`src/rtl/writeback_stage.sv`:
```
// rtl/writeback_stage.sv - write-back stage: selects result, holds loads until dhit, drives RF write port
// Optional macro WB_BYPASS_EN adds fwd_valid/fwd_sel/fwd_dat forwarding outputs.
module writeback_stage #(
  parameter int WORD_W = 32,
  parameter int RSEL_W = 5,
  parameter int CNT_W  = 32
) (
  input  logic              clk,
  input  logic              nrst,
  input  logic              ex_valid,
  output logic              ex_ready,
  input  logic              ex_wen,
  input  logic [RSEL_W-1:0] ex_wsel,
  input  logic [1:0]        ex_src,
  input  logic [WORD_W-1:0] ex_alu,
  input  logic [WORD_W-1:0] ex_pc,
  input  logic [15:0]       ex_imm,
  input  logic              dhit,
  input  logic [WORD_W-1:0] mem_rdata,
  output logic              rf_wen,
  output logic [RSEL_W-1:0] rf_wsel,
  output logic [WORD_W-1:0] rf_wdat,
  output logic              busy,
  output logic [CNT_W-1:0]  retire_cnt
`ifdef WB_BYPASS_EN
  ,
  output logic              fwd_valid,
  output logic [RSEL_W-1:0] fwd_sel,
  output logic [WORD_W-1:0] fwd_dat
`endif
);

  typedef enum logic [1:0] {
    S_IDLE     = 2'd0,
    S_WAIT_MEM = 2'd1,
    S_WRITE    = 2'd2
  } state_t;

  localparam logic [1:0] SRC_ALU  = 2'b00;
  localparam logic [1:0] SRC_MEM  = 2'b01;
  localparam logic [1:0] SRC_LINK = 2'b10;
  localparam logic [1:0] SRC_LUI  = 2'b11;

  state_t              r_state;
  state_t              w_next;
  logic                r_wen;
  logic [RSEL_W-1:0]   r_wsel;
  logic [WORD_W-1:0]   r_wdat;
  logic [CNT_W-1:0]    r_cnt;
  logic                w_accept;
  logic [WORD_W-1:0]   w_lui;

  assign w_lui = WORD_W'({ex_imm, 16'h0000});

  always_ff @(posedge clk or negedge nrst) begin
    if (!nrst) r_state <= S_IDLE;
    else       r_state <= w_next;
  end

  always_comb begin
    w_next   = r_state;
    ex_ready = (r_state != S_WAIT_MEM);
    w_accept = ex_valid && ex_ready;
    busy     = (r_state != S_IDLE);
    case (r_state)
      S_IDLE, S_WRITE: begin
        if (w_accept) w_next = (ex_src == SRC_MEM) ? S_WAIT_MEM : S_WRITE;
        else          w_next = S_IDLE;
      end
      S_WAIT_MEM: if (dhit) w_next = S_WRITE;
      default:    w_next = S_IDLE;
    endcase
    // r0 is hardwired: the descriptor still retires, but nothing is written
    rf_wen = (r_state == S_WRITE) && r_wen && (r_wsel != '0);
  end

  always_ff @(posedge clk or negedge nrst) begin
    if (!nrst) begin
      r_wen  <= 1'b0;
      r_wsel <= '0;
      r_wdat <= '0;
    end else if (w_accept) begin
      r_wen  <= ex_wen;
      r_wsel <= ex_wsel;
      case (ex_src)
        SRC_ALU:  r_wdat <= ex_alu;
        SRC_LINK: r_wdat <= ex_pc + WORD_W'(4);
        SRC_LUI:  r_wdat <= w_lui;
        default:  r_wdat <= r_wdat;
      endcase
    end else if ((r_state == S_WAIT_MEM) && dhit) begin
      r_wdat <= mem_rdata;
    end
  end

  always_ff @(posedge clk or negedge nrst) begin
    if (!nrst)                  r_cnt <= '0;
    else if (r_state == S_WRITE) r_cnt <= r_cnt + CNT_W'(1);
  end

  assign rf_wsel    = r_wsel;
  assign rf_wdat    = r_wdat;
  assign retire_cnt = r_cnt;

`ifdef WB_BYPASS_EN
  assign fwd_valid = rf_wen;
  assign fwd_sel   = r_wsel;
  assign fwd_dat   = r_wdat;
`endif

endmodule

```
`config.mk`:
```
export PLATFORM = ihp-sg13g2
export DESIGN_NAME = writeback_stage
export DESIGN_NICKNAME = d
export VERILOG_FILES = /design/src/rtl/writeback_stage.sv
export SDC_FILE = /design/constraint.sdc
export NUM_CORES = 1
export LEC_CHECK = 0
export BUFFER_PORTS_ARGS = -buffer_cell sg13g2_buf_2
export CAP_MARGIN = 25
export CORE_UTILIZATION = 50
export DETAILED_ROUTE_END_ITERATION = 12
export PLACE_DENSITY = 0.81
export SLEW_MARGIN = 20
export SYNTH_ARGS = -nofsm -noshare
export SYNTH_HDL_FRONTEND = slang
export SYNTH_SLANG_ARGS = --single-unit
```
`constraint.sdc`:
```
create_clock -name clk -period 1.4 [get_ports clk]
set_input_delay 0.14 -clock clk [delete_from_list [all_inputs] [get_ports clk]]
set_output_delay 0.14 -clock clk [all_outputs]
set_load 0.03 [all_outputs]
```
`ihp-sg13g2_excerpts/config.mk`:
```
# Some lines of ihp-sg13g2/config.mk
# The design's config.mk overrides what is set with ?=.
export DONT_USE_CELLS += \
sg13g2_lgcp_1 \
sg13g2_sighold \
sg13g2_slgcp_1 \
sg13g2_dfrbp_2
export CORE_MARGIN ?= 17.5
export PLACE_DENSITY ?= 0.65
export MIN_ROUTING_LAYER    ?= Metal2
export MAX_ROUTING_LAYER    ?= Metal5
```
`ihp-sg13g2_excerpts/tech.lef`:
```
# Some lines of ihp-sg13g2/lef/sg13g2_tech.lef
LAYER Metal2
  TYPE ROUTING ;
  DIRECTION VERTICAL ;
  PITCH 0.48 ;
  WIDTH 0.20 ;
END Metal2
LAYER Metal3
  TYPE ROUTING ;
  DIRECTION HORIZONTAL ;
  PITCH 0.42 ;
  WIDTH 0.20 ;
END Metal3
LAYER Metal4
  TYPE ROUTING ;
  DIRECTION VERTICAL ;
  PITCH 0.48 ;
  WIDTH 0.20 ;
END Metal4
LAYER Metal5
  TYPE ROUTING ;
  DIRECTION HORIZONTAL ;
  PITCH 0.42 ;
  WIDTH 0.20 ;
END Metal5
# Some lines of ihp-sg13g2/lef/sg13g2_stdcell.lef
SITE CoreSite
  CLASS CORE ;
  SIZE 0.48 BY 3.78 ;
END CoreSite
```
`ihp-sg13g2_excerpts/setRC.tcl`:
```
# Some lines of ihp-sg13g2/setRC.tcl
# Resistance in kohm and capacitance in pF, per um of wire. Final timing uses extracted values instead.
set_layer_rc -layer Metal2 -resistance 2.53519E-03 -capacitance 1.69121E-04
set_layer_rc -layer Metal3 -resistance 1.54329E-03 -capacitance 1.82832E-04
set_layer_rc -layer Metal4 -resistance 6.31424E-04 -capacitance 1.66454E-04
set_layer_rc -layer Metal5 -resistance 6.84051E-04 -capacitance 8.57431E-05
set_wire_rc -signal -resistance 2.07259E-03 -capacitance 1.73072E-04
set_wire_rc -clock -resistance 2.48603E-03 -capacitance 1.44812E-04
```
`ihp-sg13g2_excerpts/cells.lib`:
```
/* An excerpt, not the whole library; the values are those that the flow read. Cells: for some kinds
   of gate, the type with the most total area after synthesis of run 1. It also covers part of the
   worst setup path after synthesis of run 1. Some of that path's arcs have their delay table, with
   only the index points near the path's slews and loads. Where several tables fit an arc's edges,
   the slowest sets its delay; tables that set no delay on this path are left out. The other tables
   are samples, cut to their first index points. Other cells, attributes and tables are omitted. */
/* ihp-sg13g2/lib/sg13g2_stdcell_typ_1p20V_25C.lib */
library (sg13g2_stdcell_typ_1p20V_25C) {
  delay_model : table_lookup;
  capacitive_load_unit (1,pf);
  leakage_power_unit : "1pW";
  time_unit : "1ns";
  voltage_unit : "1V";
  nom_temperature : 25;
  nom_voltage : 1.2;
  operating_conditions (sg13g2_stdcell_typ_1p20V_25C) {
    process : 1;
    temperature : 25;
    voltage : 1.2;
  }
  power_lut_template (POWER_7x7ds1) {
    variable_1 : input_transition_time;
    variable_2 : total_output_net_capacitance;
  }
  lu_table_template (TIMING_DELAY_7x7ds1) {
    variable_1 : input_net_transition;
    variable_2 : total_output_net_capacitance;
  }
  power_lut_template (passive_POWER_7x1ds1) {
    variable_1 : input_transition_time;
  }
  cell (sg13g2_a221oi_1) {
    area : 14.5152;
    cell_leakage_power : 157.856;
    pin (Y) {
      direction : "output";
      function : "!((A1*A2)+(B1*B2)+C1)";
    }
    pin (A1) {
      direction : "input";
      capacitance : 0.00296655;
    }
    pin (A2) {
      direction : "input";
      capacitance : 0.00300247;
    }
    pin (B1) {
      direction : "input";
      capacitance : 0.00292453;
    }
    pin (B2) {
      direction : "input";
      capacitance : 0.00302059;
    }
    pin (C1) {
      direction : "input";
      capacitance : 0.0028559;
    }
  }
  cell (sg13g2_and4_1) {
    area : 14.5152;
    pin (X) {
      direction : "output";
      function : "(A*B*C*D)";
      timing () {
        related_pin : "D";
        timing_sense : positive_unate;
        timing_type : combinational;
        cell_rise (TIMING_DELAY_7x7ds1) {
          index_1 ("0.0966, 0.174, 0.3294");
          index_2 ("0.001, 0.0234");
          values ( \
            "0.167619, 0.250848", \
            "0.188147, 0.272422", \
            "0.219707, 0.306693" \
          );
        }
      }
    }
    pin (A) {
      direction : "input";
      capacitance : 0.00236977;
    }
    pin (B) {
      direction : "input";
      capacitance : 0.00249579;
    }
    pin (C) {
      direction : "input";
      capacitance : 0.00249119;
    }
    pin (D) {
      direction : "input";
      capacitance : 0.00249915;
    }
  }
  cell (sg13g2_buf_4) {
    area : 14.5152;
    pin (X) {
      direction : "output";
      function : "A";
      timing () {
        related_pin : "A";
        timing_sense : positive_unate;
        timing_type : combinational;
        cell_fall (TIMING_DELAY_7x7ds1) {
          index_1 ("0.0186, 0.0966, 0.174");
          index_2 ("0.001, 0.0936, 0.156");
          values ( \
            "0.0624446, 0.126646, 0.162059", \
            "0.0998451, 0.165055, 0.200625", \
            "0.124525, 0.191821, 0.227359" \
          );
        }
      }
    }
    pin (A) {
      direction : "input";
      capacitance : 0.00370215;
    }
  }
  cell (sg13g2_dfrbpq_1) {
    area : 48.9888;
    cell_leakage_power : 510.516;
    pin (Q) {
      direction : "output";
      function : "IQ";
      timing () {
        related_pin : "CLK";
        timing_sense : non_unate;
        timing_type : rising_edge;
        cell_rise (TIMING_DELAY_7x7ds1) {
          index_1 ("0.0186, 0.0966, 0.174");
          index_2 ("0.039, 0.0648, 0.108");
          values ( \
            "0.264872, 0.336742, 0.456284", \
            "0.303134, 0.374646, 0.494267", \
            "0.328671, 0.400172, 0.519756" \
          );
        }
      }
    }
    pin (CLK) {
      direction : "input";
      capacitance : 0.00276968;
      internal_power () {
        rise_power (passive_POWER_7x1ds1) {
          index_1 ("0.0186, 0.0966, 0.174");
          values ( \
            "0.0110468, 0.0106605, 0.0106869" \
          );
        }
      }
    }
    pin (D) {
      direction : "input";
      capacitance : 0.00141962;
    }
    pin (RESET_B) {
      direction : "input";
      capacitance : 0.00508666;
    }
    ff (IQ,IQN) {
      clear : "RESET_B'";
      clocked_on : "CLK";
      next_state : "D";
    }
  }
  cell (sg13g2_nand2_1) {
    area : 7.2576;
    cell_leakage_power : 81.2456;
    pin (Y) {
      direction : "output";
      function : "!(A*B)";
    }
    pin (A) {
      direction : "input";
      capacitance : 0.00288593;
    }
    pin (B) {
      direction : "input";
      capacitance : 0.00297812;
    }
  }
  cell (sg13g2_nand3_1) {
    area : 9.072;
    pin (Y) {
      direction : "output";
      function : "!(A*B*C)";
      timing () {
        related_pin : "C";
        timing_sense : negative_unate;
        timing_type : combinational;
        cell_fall (TIMING_DELAY_7x7ds1) {
          index_1 ("0.0186, 0.0966");
          index_2 ("0.001, 0.0234, 0.039");
          values ( \
            "0.0571511, 0.192513, 0.285443", \
            "0.0828929, 0.223763, 0.317191" \
          );
        }
      }
    }
    pin (A) {
      direction : "input";
      capacitance : 0.00287977;
    }
    pin (B) {
      direction : "input";
      capacitance : 0.00300949;
    }
    pin (C) {
      direction : "input";
      capacitance : 0.00297917;
    }
  }
  cell (sg13g2_nand4_1) {
    area : 10.8864;
    pin (Y) {
      direction : "output";
      function : "!(A*B*C*D)";
      timing () {
        related_pin : "D";
        timing_sense : negative_unate;
        timing_type : combinational;
        cell_fall (TIMING_DELAY_7x7ds1) {
          index_1 ("0.174, 0.3294");
          index_2 ("0.001, 0.0234");
          values ( \
            "0.1265, 0.313436", \
            "0.15249, 0.354015" \
          );
        }
      }
    }
    pin (A) {
      direction : "input";
      capacitance : 0.00287103;
    }
    pin (B) {
      direction : "input";
      capacitance : 0.00301034;
    }
    pin (C) {
      direction : "input";
      capacitance : 0.00302907;
    }
    pin (D) {
      direction : "input";
      capacitance : 0.00299934;
    }
  }
  cell (sg13g2_nor4_2) {
    area : 21.7728;
    pin (Y) {
      direction : "output";
      function : "!(A+B+C+D)";
      timing () {
        related_pin : "C";
        timing_sense : negative_unate;
        timing_type : combinational;
        cell_rise (TIMING_DELAY_7x7ds1) {
          index_1 ("0.0186, 0.0966, 0.174");
          index_2 ("0.001, 0.0468");
          values ( \
            "0.0914896, 0.366506", \
            "0.115165, 0.392629", \
            "0.13108, 0.416917" \
          );
        }
      }
    }
    pin (A) {
      direction : "input";
      capacitance : 0.00575888;
    }
    pin (B) {
      direction : "input";
      capacitance : 0.00571716;
    }
    pin (C) {
      direction : "input";
      capacitance : 0.00567206;
    }
    pin (D) {
      direction : "input";
      capacitance : 0.00553397;
    }
  }
  cell (sg13g2_o21ai_1) {
    area : 9.072;
    cell_leakage_power : 126.64;
    pin (Y) {
      direction : "output";
      function : "!((A1+A2)*B1)";
    }
    pin (A1) {
      direction : "input";
      capacitance : 0.00337155;
    }
    pin (A2) {
      direction : "input";
      capacitance : 0.0033406;
    }
    pin (B1) {
      direction : "input";
      capacitance : 0.00320963;
    }
  }
  cell (sg13g2_xnor2_1) {
    area : 14.5152;
    cell_leakage_power : 194.767;
    pin (Y) {
      direction : "output";
      function : "!(A^B)";
      timing () {
        related_pin : "B";
        timing_sense : positive_unate;
        timing_type : combinational;
        when : "A";
        cell_fall (TIMING_DELAY_7x7ds1) {
          index_1 ("0.0966, 0.174");
          index_2 ("0.001, 0.0234");
          values ( \
            "0.103958, 0.197621", \
            "0.124748, 0.219568" \
          );
        }
      }
      internal_power () {
        related_pin : "B";
        rise_power (POWER_7x7ds1) {
          index_1 ("0.0186, 0.0966");
          index_2 ("0.001, 0.0234, 0.039");
          values ( \
            "0.00795466, 0.0079216, 0.00774113", \
            "0.00761747, 0.00777512, 0.00773681" \
          );
        }
      }
    }
    pin (A) {
      direction : "input";
      capacitance : 0.00562179;
    }
    pin (B) {
      direction : "input";
      capacitance : 0.00508831;
    }
  }
}
```
* Word level (Yosys, flattened, before mapping)
Cells that the tools add are included.
** Storage, ports and cells
- Register bits after elaboration :: 72
- Input bits :: 124
- Output and inout port bits :: 72
- Logic and storage cells :: 33
** Operators by class
- $add $sub $neg :: 2
- Eq/ne operators :: 8
- Multiplexer cells :: 7
- Reductions and logical operators :: 11
** Operators with widths (count)
- $pmux W32 S3 :: 1
- $mux W32 :: 2
- $add A32 B1 Y32 const B :: 1
- $add A32 B3 Y32 const B :: 1
- $eq A2 B2 Y1 const B :: 3
- $mux W2 :: 3
- $reduce_bool A5 Y1 :: 1
- $eq A2 B1 Y1 const B :: 2
- $logic_and A1 B1 Y1 :: 4
- $logic_not A2 Y1 :: 2
- $ne A4 B1 Y1 const B :: 1
- $pmux W2 S2 :: 1
- $reduce_bool A2 Y1 :: 2
- $ne A2 B1 Y1 const B :: 1
- $ne A2 B2 Y1 const B :: 1
- $reduce_and A2 Y1 :: 1
- $reduce_or A2 Y1 :: 1

* Longest topological paths before layout
Gate-level depths: netlist of run 1.
- Depth in word-level cells :: 4
- Mapped depth :: 9
- Mapped depth without buffers :: 5

* Worst setup path after synthesis of run 1
No wires, ideal clock.
- Kind :: register -> register
- Start :: register r_cnt[1] (netlist: retire_cnt[1])
- End :: register r_cnt[28] (netlist: retire_cnt[28])
- Library setup time :: 0.126 ns
- Arrival :: 1.235 ns
- Required time :: 1.274 ns
- Slack :: 0.038 ns
- Cell stages (with the launch flop) :: 7
- Path buffers :: 1
- Period minus slack after synthesis :: 1.362 ns
- Cell sequence :: dfrbpq_1 -> and4_1 -> nand3_1 -> buf_4 -> nor4_2 -> nand4_1 -> xnor2_1
** Between the ends
- Word-level cells in the longest chain between the ends :: 1
** Ends and longest elaborated chain
- start, declared :: RTL line 49 : logic [CNT_W-1:0] r_cnt;
- start signal, assigned :: RTL line 98 : else if (r_state == S_WRITE) r_cnt <= r_cnt + CNT_W'(1);
- $add A32 B1 Y32 :: RTL line 98
Every way passes these cells.
A chain may end at the register's enable or synchronous reset.

* Worst setup path after layout of run 1
- Start :: register r_cnt[3] (netlist: retire_cnt[3])
- End :: register r_cnt[15] (netlist: retire_cnt[15])
Same word-level chain as after synthesis.

* Use of the excerpt's cells after synthesis of run 1
** Instances and area
- dfrbpq_1 :: count 72, total area 3527.2 um^2
- xnor2_1 :: count 36, total area 522.5 um^2
- o21ai_1 :: count 42, total area 381.0 um^2
- nand2_1 :: count 50, total area 362.9 um^2
- a221oi_1 :: count 21, total area 304.8 um^2
- nand4_1 :: count 17, total area 185.1 um^2
- nand3_1 :: count 15, total area 136.1 um^2
- and4_1 :: count 8, total area 116.1 um^2
- buf_4 :: count 2, total area 29.0 um^2
- nor4_2 :: count 1, total area 21.8 um^2
- other types (22) :: count 227, total area 2219.8 um^2
- all cells :: count 491, total area 7806.4 um^2

* Cell delays on the worst setup path before layout of run 1
No wires, ideal clock.
** Launch
- Kind :: register -> register
- Launch clock arrival :: 0.0000 ns
** Arcs
- dfrbpq_1 :: timing arc CLK -> Q, edges rise -> rise, slew at the input 0.0000 ns, fanout 5, load 0.0445 pF, cell delay 0.2710 ns, output arrival 0.2710 ns
- and4_1 :: timing arc D -> X, edges rise -> rise, slew at the input 0.1875 ns, fanout 3, load 0.0088 pF, cell delay 0.2201 ns, output arrival 0.4911 ns
- nand3_1 :: timing arc C -> Y, edges rise -> fall, slew at the input 0.0640 ns, fanout 1, load 0.0036 pF, cell delay 0.0879 ns, output arrival 0.5790 ns
- buf_4 :: timing arc A -> X, edges fall -> fall, slew at the input 0.0801 ns, fanout 7, load 0.0281 pF, cell delay 0.1110 ns, output arrival 0.6900 ns
- nor4_2 :: timing arc C -> Y, edges fall -> rise, slew at the input 0.0379 ns, fanout 8, load 0.0268 pF, cell delay 0.2527 ns, output arrival 0.9426 ns
- nand4_1 :: timing arc D -> Y, edges rise -> fall, slew at the input 0.2883 ns, fanout 1, load 0.0051 pF, cell delay 0.1815 ns, output arrival 1.1241 ns
- xnor2_1 :: timing arc B -> Y, edges fall -> fall, slew at the input 0.1173 ns, fanout 1, load 0.0014 pF, cell delay 0.1113 ns, output arrival 1.2354 ns
** At the end point
- Arrival :: 1.2354 ns
- Required time :: 1.2737 ns
- Slack :: 0.0383 ns

==> out/summary.md, run 1 <==
• finished, violations left — result of the run
• max-fanout violations — violated checks
• 160 um — Die X
• 8 — Register-to-Register Path Depth
• mem_rdata[2] — startpoint of the tightest hold check path
• 32 — post-synthesis cell type count
• 864 — fin nets
• 571 nW/um2 — PwrDens
• buf_2 — most frequent standard cell in the layout excluding fill and tap cells
• 0.33 ns — Clock Latency Late Sink
• 0.694 — fin util
• 0.452 — sequential share of the synthesized area
• dfrbpq_1 — top cell type by total area after synthesis
• 2 — maximum root-to-sink buffer count
• 17300 um — post-detailed-placement half-perimeter wirelength
• 0.319 — share of post-route cells with drive strength above 1
• flip-flop to flip-flop — category of the most critical setup path
• rf_wdat[2] — WHS Endpoint
• 17 — largest net degree at the start of global routing
• 0 — detailed-route DRC error count
• 0 — TAP cells
• 0.111 — GRT Overall Usage
• 28.5 um — mean routed wirelength per cell
• 17 — CTS Buf Count
• dfrbpq_1 (45%), xnor2_1 (6.7%), o21ai_1 (4.9%) — Area contributors post-synth
• 0 — maximum capacitance violations
• 4 — number of search-and-repair iterations in the first detailed-routing pass
• 160 um — vertical die dimension
• 4 — maximum level of the CTS H-tree
• 72 — clock tree sinks
• 0 — antenna violations before repair
• 7810 um2 — netlist area before placement
• 0.907 — worst max-slew margin expressed relative to the limit
• 0 — final count of negative-setup-slack endpoints
• retire_cnt[3] — Critical R2R Launch
• 0.184 — Metal3 routing resource usage after global routing
• 339 — Iteration-0 DRC Markers
• primary input to flip-flop — type of the most critical hold path
• 72 — number of storage elements in the synthesis netlist
• 1.53 ns — arrival time of the worst setup path
• 1.61 ns — required time of the critical path
• 0.271 — Metal2 track demand over resource
• 0 — fin. max-slew vios
• 0.234 ns — slew at the pin with the worst max-slew slack
• 3 — hold path depth
• 1 — number of max-fanout violations in the final report
• 21300 um — Routed WL
• 491 — Post-Synthesis Cells
• 615 — net count of the mapped netlist
• 0.03 ns — clock transition at the registers of the reported paths
• 32500 um — wire length of the first global-routing pass
• flip-flop — critical path capture point type
• 6.17 — detail-routed via count per cell
• 743 — filler cell count in the final layout
• 4604 — DR vias
• Metal2 — most utilized layer in the global route result
• 32 — row count
• 0.08 ns — Register-to-Register Setup Slack
• buf_2 (203), dfrbpq_1 (71), nand2_1 (50), buf_1 (50), o21ai_1 (42) — most used cells in the layout excluding fill and tap cells
• built — CTS tree
• 0.00317 ns — post-route clock skew
• 5 — Worst Path Max Fanout
• 0.0806 ns — min setup slack post-route
• 0.942 — post-route clock period utilization
• 0 — total congestion overflow
• 25600 um2 — full die area
• flip-flop — type of element launching the critical path
• 195 — port buffer count
• 355 nW — Pleak
• 0 — antenna fix cells
• 0.606 — final weighted congestion in routability-driven placement
• retire_cnt[15] — worst reg2reg endpoint
• 0 — Metal4 usage
• 196 — boundary pin count
• 0 — Post-DRT Antenna Nets
• 15.9 um2 — Mean Syn Cell Area
• 758 MHz — highest attainable clock frequency
• 0.519 — Initial Utilization
• 0 — number of hold-slack violations in the final timing report
• 0.0481 ns — pre-CTS setup slack
• 33.7% — Synth-to-Final Area Change
• 1 — Synthesis Warnings
• buf_4 — clock root buffer
• 5.96 mW — overall power after layout
• 15000 um2 — Floorplan Core Area
• 4687 — number of global-route vias before repair
• 0.452 — Yosys top cell area share
• 1.32 ns — min Tclk post-route
• 0.00873 V — maximum resistive drop on vdd
Yosys cell counts:
cell and n:
buf_2 10, mux2_1 5, xnor2_1 36, dfrbpq_1 72
and3_1 4, nor3_1 18, a221oi_1 21, o21ai_1 42
xor2_1 20, nor2_1 22, nor4_1 9, nor2b_2 1
or3_1 3, buf_1 27, nand2b_1 15, and2_1 8
a21oi_1 27, nand4_1 17, buf_4 2, nor3_2 2
or4_1 2, nand3b_1 2, a22oi_1 26, nor4_2 1
a21o_1 3, and4_1 8, nand3_1 15, or2_1 3
nand2_1 50, inv_1 15, buf_8 1, nor2b_1 4
metal layers:
metal / vias up / wire (um)
Metal5: - / 12
Metal4: 2 / 809
Metal3: 146 / 9950
Metal2: 2132 / 10500
Metal1: 2324 / -
how the worst max path moves through the flow:
stage,from,end,slack [ns],depth (start not counted)
after floorplan,retire_cnt[1],retire_cnt[28],0.04,6
after global placement,ex_pc[13],rf_wdat[29],0.11,7
after detailed placement,ex_pc[12],rf_wdat[31],0.05,7
after CTS,retire_cnt[3],retire_cnt[15],0.04,7
after global routing,retire_cnt[3],retire_cnt[15],-0.01,8
final,retire_cnt[3],retire_cnt[15],0.08,8
critical path, cell delays in order (launching register included):
cell and delay, ns:
dfrbpq_1 0.21, and4_2 0.23, nand3_1 0.09, buf_4 0.10, buf_1 0.12, nor3_1 0.15, buf_1 0.14, nand2_1 0.08
xnor2_1 0.09
through the flow:
step	hold slack, ns	cell area (um2)	instances	setup TNS (ns)
final	0.0202	10400	746	0
after global routing	0.0134	10400	746	-0.0153
after CTS	0.0114	10400	744	0
after detailed placement	0.278	9840	712	0
after global placement	0.271	9840	712	0
after floorplan	0.222	7810	491	0
cell type report:
class                   count  area, um2  area share
clock buffers              17        392      0.0375
clock inverters             8       43.5     0.00417
inverters                  15       81.6     0.00782
multi-input cells         364       3870       0.371
flip-flops and latches     72       3530       0.338
repair buffers            270       2520       0.241
flip-flops by register name, summed over array words and instances, names as in the netlist:
register	cells
r_state	2
r_wen	1
retire_cnt	32
rf_wdat	32
rf_wsel	5
timing repair:
item / in CTS / in global routing
hold buffers: 7 / 0
setup buffers: 0 / 2
setup endpoints to repair: 0 / 21
hold endpoints to repair: 7 / 0
resized for setup: 0 / 5
cells by family after synthesis:
logic type      share of synthesized area
mux                                0.0116
flops                               0.452
compound gates                      0.160
simple gates                        0.218
xor+xnor                            0.104
buf+inv                            0.0539
report_power, final:
group | switching, mW | internal, mW
logic | 0.738 | 0.496
clock network | 0.566 | 0.877
registers | 0.123 | 3.15
(Power assumes the default switching activity.)
==> inputs of run 2 (changes only) <==
--- a/config.mk
+++ b/config.mk
@@ -5,11 +5,14 @@
 export SDC_FILE = /design/constraint.sdc
 export NUM_CORES = 1
 export LEC_CHECK = 0
+export ABC_AREA = 1
 export BUFFER_PORTS_ARGS = -buffer_cell sg13g2_buf_2
 export CAP_MARGIN = 25
 export CORE_UTILIZATION = 50
+export CTS_CLUSTER_DIAMETER = 200
 export DETAILED_ROUTE_END_ITERATION = 12
-export PLACE_DENSITY = 0.81
+export PLACE_DENSITY = 0.82
+export SETUP_SLACK_MARGIN = 0.05
 export SLEW_MARGIN = 20
 export SYNTH_ARGS = -nofsm -noshare
 export SYNTH_HDL_FRONTEND = slang
==> run 2 against run 1 <==
Power is 3.3% higher. Sequential cell count unchanged. Hold slack worse by 0.0017 ns. Non-clock buffer count is 114 higher. Register-to-register slack lost 0.84 ns. Critical path depth increased by 12. Clock-buffer cell count is 7 higher. The run ends with max-fanout violations, negative setup slack unresolved. Routed wire length grew 18%. Synthesized area down 5.0%. Core utilization up 10 points. Setup slack lost 0.84 ns. Largest cell class unchanged. Global-route usage increased by 2.8 points.
==> out/summary.md, run 2 <==
• finished, violations left — result of the run
• max-fanout violations, negative setup slack — violated checks
• 0 — antenna violations before repair, unchanged
• 2.37 ns — arrival time of the worst setup path, +0.84 ns
• 0.894 — worst max-slew margin expressed relative to the limit, -0.0132
• 5 — number of search-and-repair iterations in the first detailed-routing pass, +1
• 157 um — vertical die dimension, -2.0%
• 24600 um2 — full die area, -3.9%
• nand2_2 — most common cell type on the critical path
• 31 — post-synthesis cell type count, -3.1%
• 0.03 ns — clock transition at the registers of the reported paths, about the same
• 0 — total congestion overflow, unchanged
• retire_cnt[31] — last element of the critical path
• 0.621 — final weighted congestion in routability-driven placement, +2.3%
• -0.757 ns — min setup slack post-route, -0.837 ns
• 0 — TAP cells, unchanged
• 14.6 um2 — Mean Syn Cell Area, -8.0%
• r_state[1] — origin of the worst setup path
• 0.476 — sequential share of the synthesized area, +0.0238
• 464 MHz — highest attainable clock frequency, -39%
• 1 — combined buffer and inverter count along the critical path, -2
• 0.00714 ns — post-route clock skew, +0.00397 ns
• 14200 um2 — Floorplan Core Area, -5.4%
• 3540 um2 — sequential cell area, +0.21%
• 5168 — number of global-route vias before repair, +10%
• 5114 — DR vias, +11%
• 27.8 um — mean routed wirelength per cell, -2.5%
• 25100 um — Routed WL, +18%
• 0.33 ns — Clock Latency Late Sink, about the same
• dfrbpq_1 (48%), nand2_1 (9.5%), nand3_1 (4.9%) — Area contributors post-synth
• 2 — maximum root-to-sink buffer count, unchanged
• flip-flop — critical path capture point type
• 1.54 — post-route clock period utilization, +0.598
• built — CTS tree
• buf_4 — clock root buffer
• flip-flop — type of element launching the critical path
• 0 — detailed-route DRC error count, unchanged
• 0.267 ns — slew at the pin with the worst max-slew slack, +0.0330 ns
• 0.797 — fin util, +0.103
• 0.358 — share of post-route cells with drive strength above 1, +0.0391
• retire_cnt[31] — worst reg2reg endpoint
• simple AND/OR/NAND/NOR gates — Worst path top cell family by delay
• inv_2, nor2_2, nand2_2, nor4_2, and2_2, and3_1, nand2_2, nor2b_2, nand2_2, nor2b_2, nand2_2, nor2b_2, nand3_1, nor2b_2, nand2_2, nor2b_2, nand3_1, nor3_2, nand2_2, xnor2_1 — CP Cell Sequence
• 5.67 — detail-routed via count per cell, -8.1%
• flip-flop to flip-flop — category of the most critical setup path
• 72 — clock tree sinks, unchanged
• Metal5 — uppermost layer routed
• 0 — antenna fix cells, unchanged
• 3570 um2 — total area of multi-input combinational cells, -8.0%
• 72 — number of storage elements in the synthesis netlist, unchanged
• 1 — number of max-fanout violations in the final report, unchanged
• buf_2 — most frequent standard cell in the layout excluding fill and tap cells
• dfrbpq_1 — top cell type by total area after synthesis
• dfrbpq_2 — critical-path cell with the highest stage delay
• 1680 um — Metal4 Wirelength, +110%
• -0.654 ns — pre-CTS setup slack, -0.702 ns
• 0 — Post-DRT Antenna Nets, unchanged
• 806 — number of placed cells counting well taps, +13%
• buf_2 (216), buf_1 (157), nand2_1 (80) — most used cells in the layout excluding fill and tap cells
• 13500 um — wire length on Metal2, +28%
• 0.0149 V — maximum resistive drop on vdd, +71%
• 272 nW — Pleak, -23%
• mem_rdata[20] — startpoint of the tightest hold check path
• -0.76 ns — Register-to-Register Setup Slack, -0.84 ns
• yes — unrepaired setup endpoints after global routing
• 195 — port buffer count, unchanged
• 3 — hold path depth, unchanged
• 507 — Post-Synthesis Cells, +3.3%
• 0 — number of hold-slack violations in the final timing report, unchanged
• 52.9% — Synth-to-Final Area Change
• 31 — row count, -3.1%
• 0 — maximum capacitance violations, unchanged
• 4 — maximum level of the CTS H-tree, unchanged
• 7420 um2 — netlist area before placement, -5.0%
• 157 um — Die X, -2.0%
• nand2_1 (97), dfrbpq_1 (72), inv_1 (57) — most numerous cell types in the synthesized netlist
• 1 — Synthesis Warnings, unchanged
• 17500 um — post-detailed-placement half-perimeter wirelength, +0.74%
• 1.62 ns — required time of the critical path, about the same
• 542 nW/um2 — PwrDens, -4.9%
• r_state[1] — Critical R2R Launch
• 2.16 ns — min Tclk post-route, +0.837 ns
• 17 — CTS Buf Count, unchanged
• 3 — Worst Path Max Fanout, -2
• 0.521 — Initial Utilization, +0.00192
• 20 — Crit. path cell count, +12
• 0 — fin. max-slew vios, unchanged
• 20 — Register-to-Register Path Depth, +12
• 196 — boundary pin count, unchanged
• 1013 — fin nets, +17%
• 631 — net count of the mapped netlist, +2.6%
• primary input to flip-flop — type of the most critical hold path
• 0.19 ns — stage delay of the slowest cell on the critical path, -0.04 ns
• 17 — largest net degree at the start of global routing, unchanged
• dfrbpq_1 — main flop type after synthesis
• 0.476 — Yosys top cell area share, +0.0238
• 37600 um — wire length of the first global-routing pass, +16%
• 35 — final count of negative-setup-slack endpoints, +35
• 423 — Iteration-0 DRC Markers, +25%
• 0.0185 ns — worst hold slack after final layout, -0.00173 ns
• nand2_1 — top-count cell post-synth
• 0.140 — GRT Overall Usage, +0.0283
• 581 — filler cell count in the final layout, -22%
• 902 — number of standard cells in the final layout excluding fillers, +21%
• 9950 um — Metal3 wire len, about the same
## run 2: cell type report
class / count / share of cell area
Sequential cell: 72 / 0.312
Multi-Input combinational cell: 355 / 0.314
Inverter: 59 / 0.0307
Timing Repair Buffer: 384 / 0.300
Clock buffer: 24 / 0.0390
Clock inverter: 8 / 0.00384
## run 2: repair_timing
item	CTS	global route
gates resized for setup	25	50
setup endpoints to repair	29	54
hold endpoints to repair	5	1
pin swaps	21	24
hold buffers	5	1
setup buffers	129	27
## run 2: worst min path at each step
| stage | end |
|---|---|
| 5_1_grt | rf_wdat[20] |
| 4_1_cts | rf_wsel[4] |
| 6_report | rf_wdat[20] |
| 3_5_place_dp | retire_cnt[31] |
| 2_1_floorplan | r_state[0] |
| 3_3_place_gp | retire_cnt[31] |
## run 2: where the power goes
group | switching [mW] | internal, mW
sequential | 0.106 | 3.15
clock | 0.648 | 0.934
combinational | 0.787 | 0.526
## run 2: stage by stage
stage	cell area, um2	power, mW	setup TNS (ns)
floorplan	7490	3.91	-10.69
global placement	10000	4.46	-8.99
detailed placement	10000	4.50	-11.05
CTS	11600	6.09	-10.07
global route	11300	6.36	-16.69
finish	11300	6.15	-13.37
## run 2: metal layers
metal / track usage / up-vias
Metal4: 0.0158 / 2
Metal1: - / 2495
Metal2: 0.376 / 2356
Metal3: 0.189 / 261
Metal5: 0 / -
## run 2: logic make-up after synthesis
kind of cell           count (synthesis)  synth area share
AO/OA/AOI/OAI                         89             0.116
XOR/XNOR                              28            0.0548
buffers and inverters                 80            0.0673
flip-flops                            72             0.476
multiplexers                           6            0.0147
AND/OR/NAND/NOR                      232             0.271
## run 2: worst min-delay path, stage by stage
cell and delay (ns):
buf_2 0.06, a21oi_2 0.06, o21ai_1 0.05
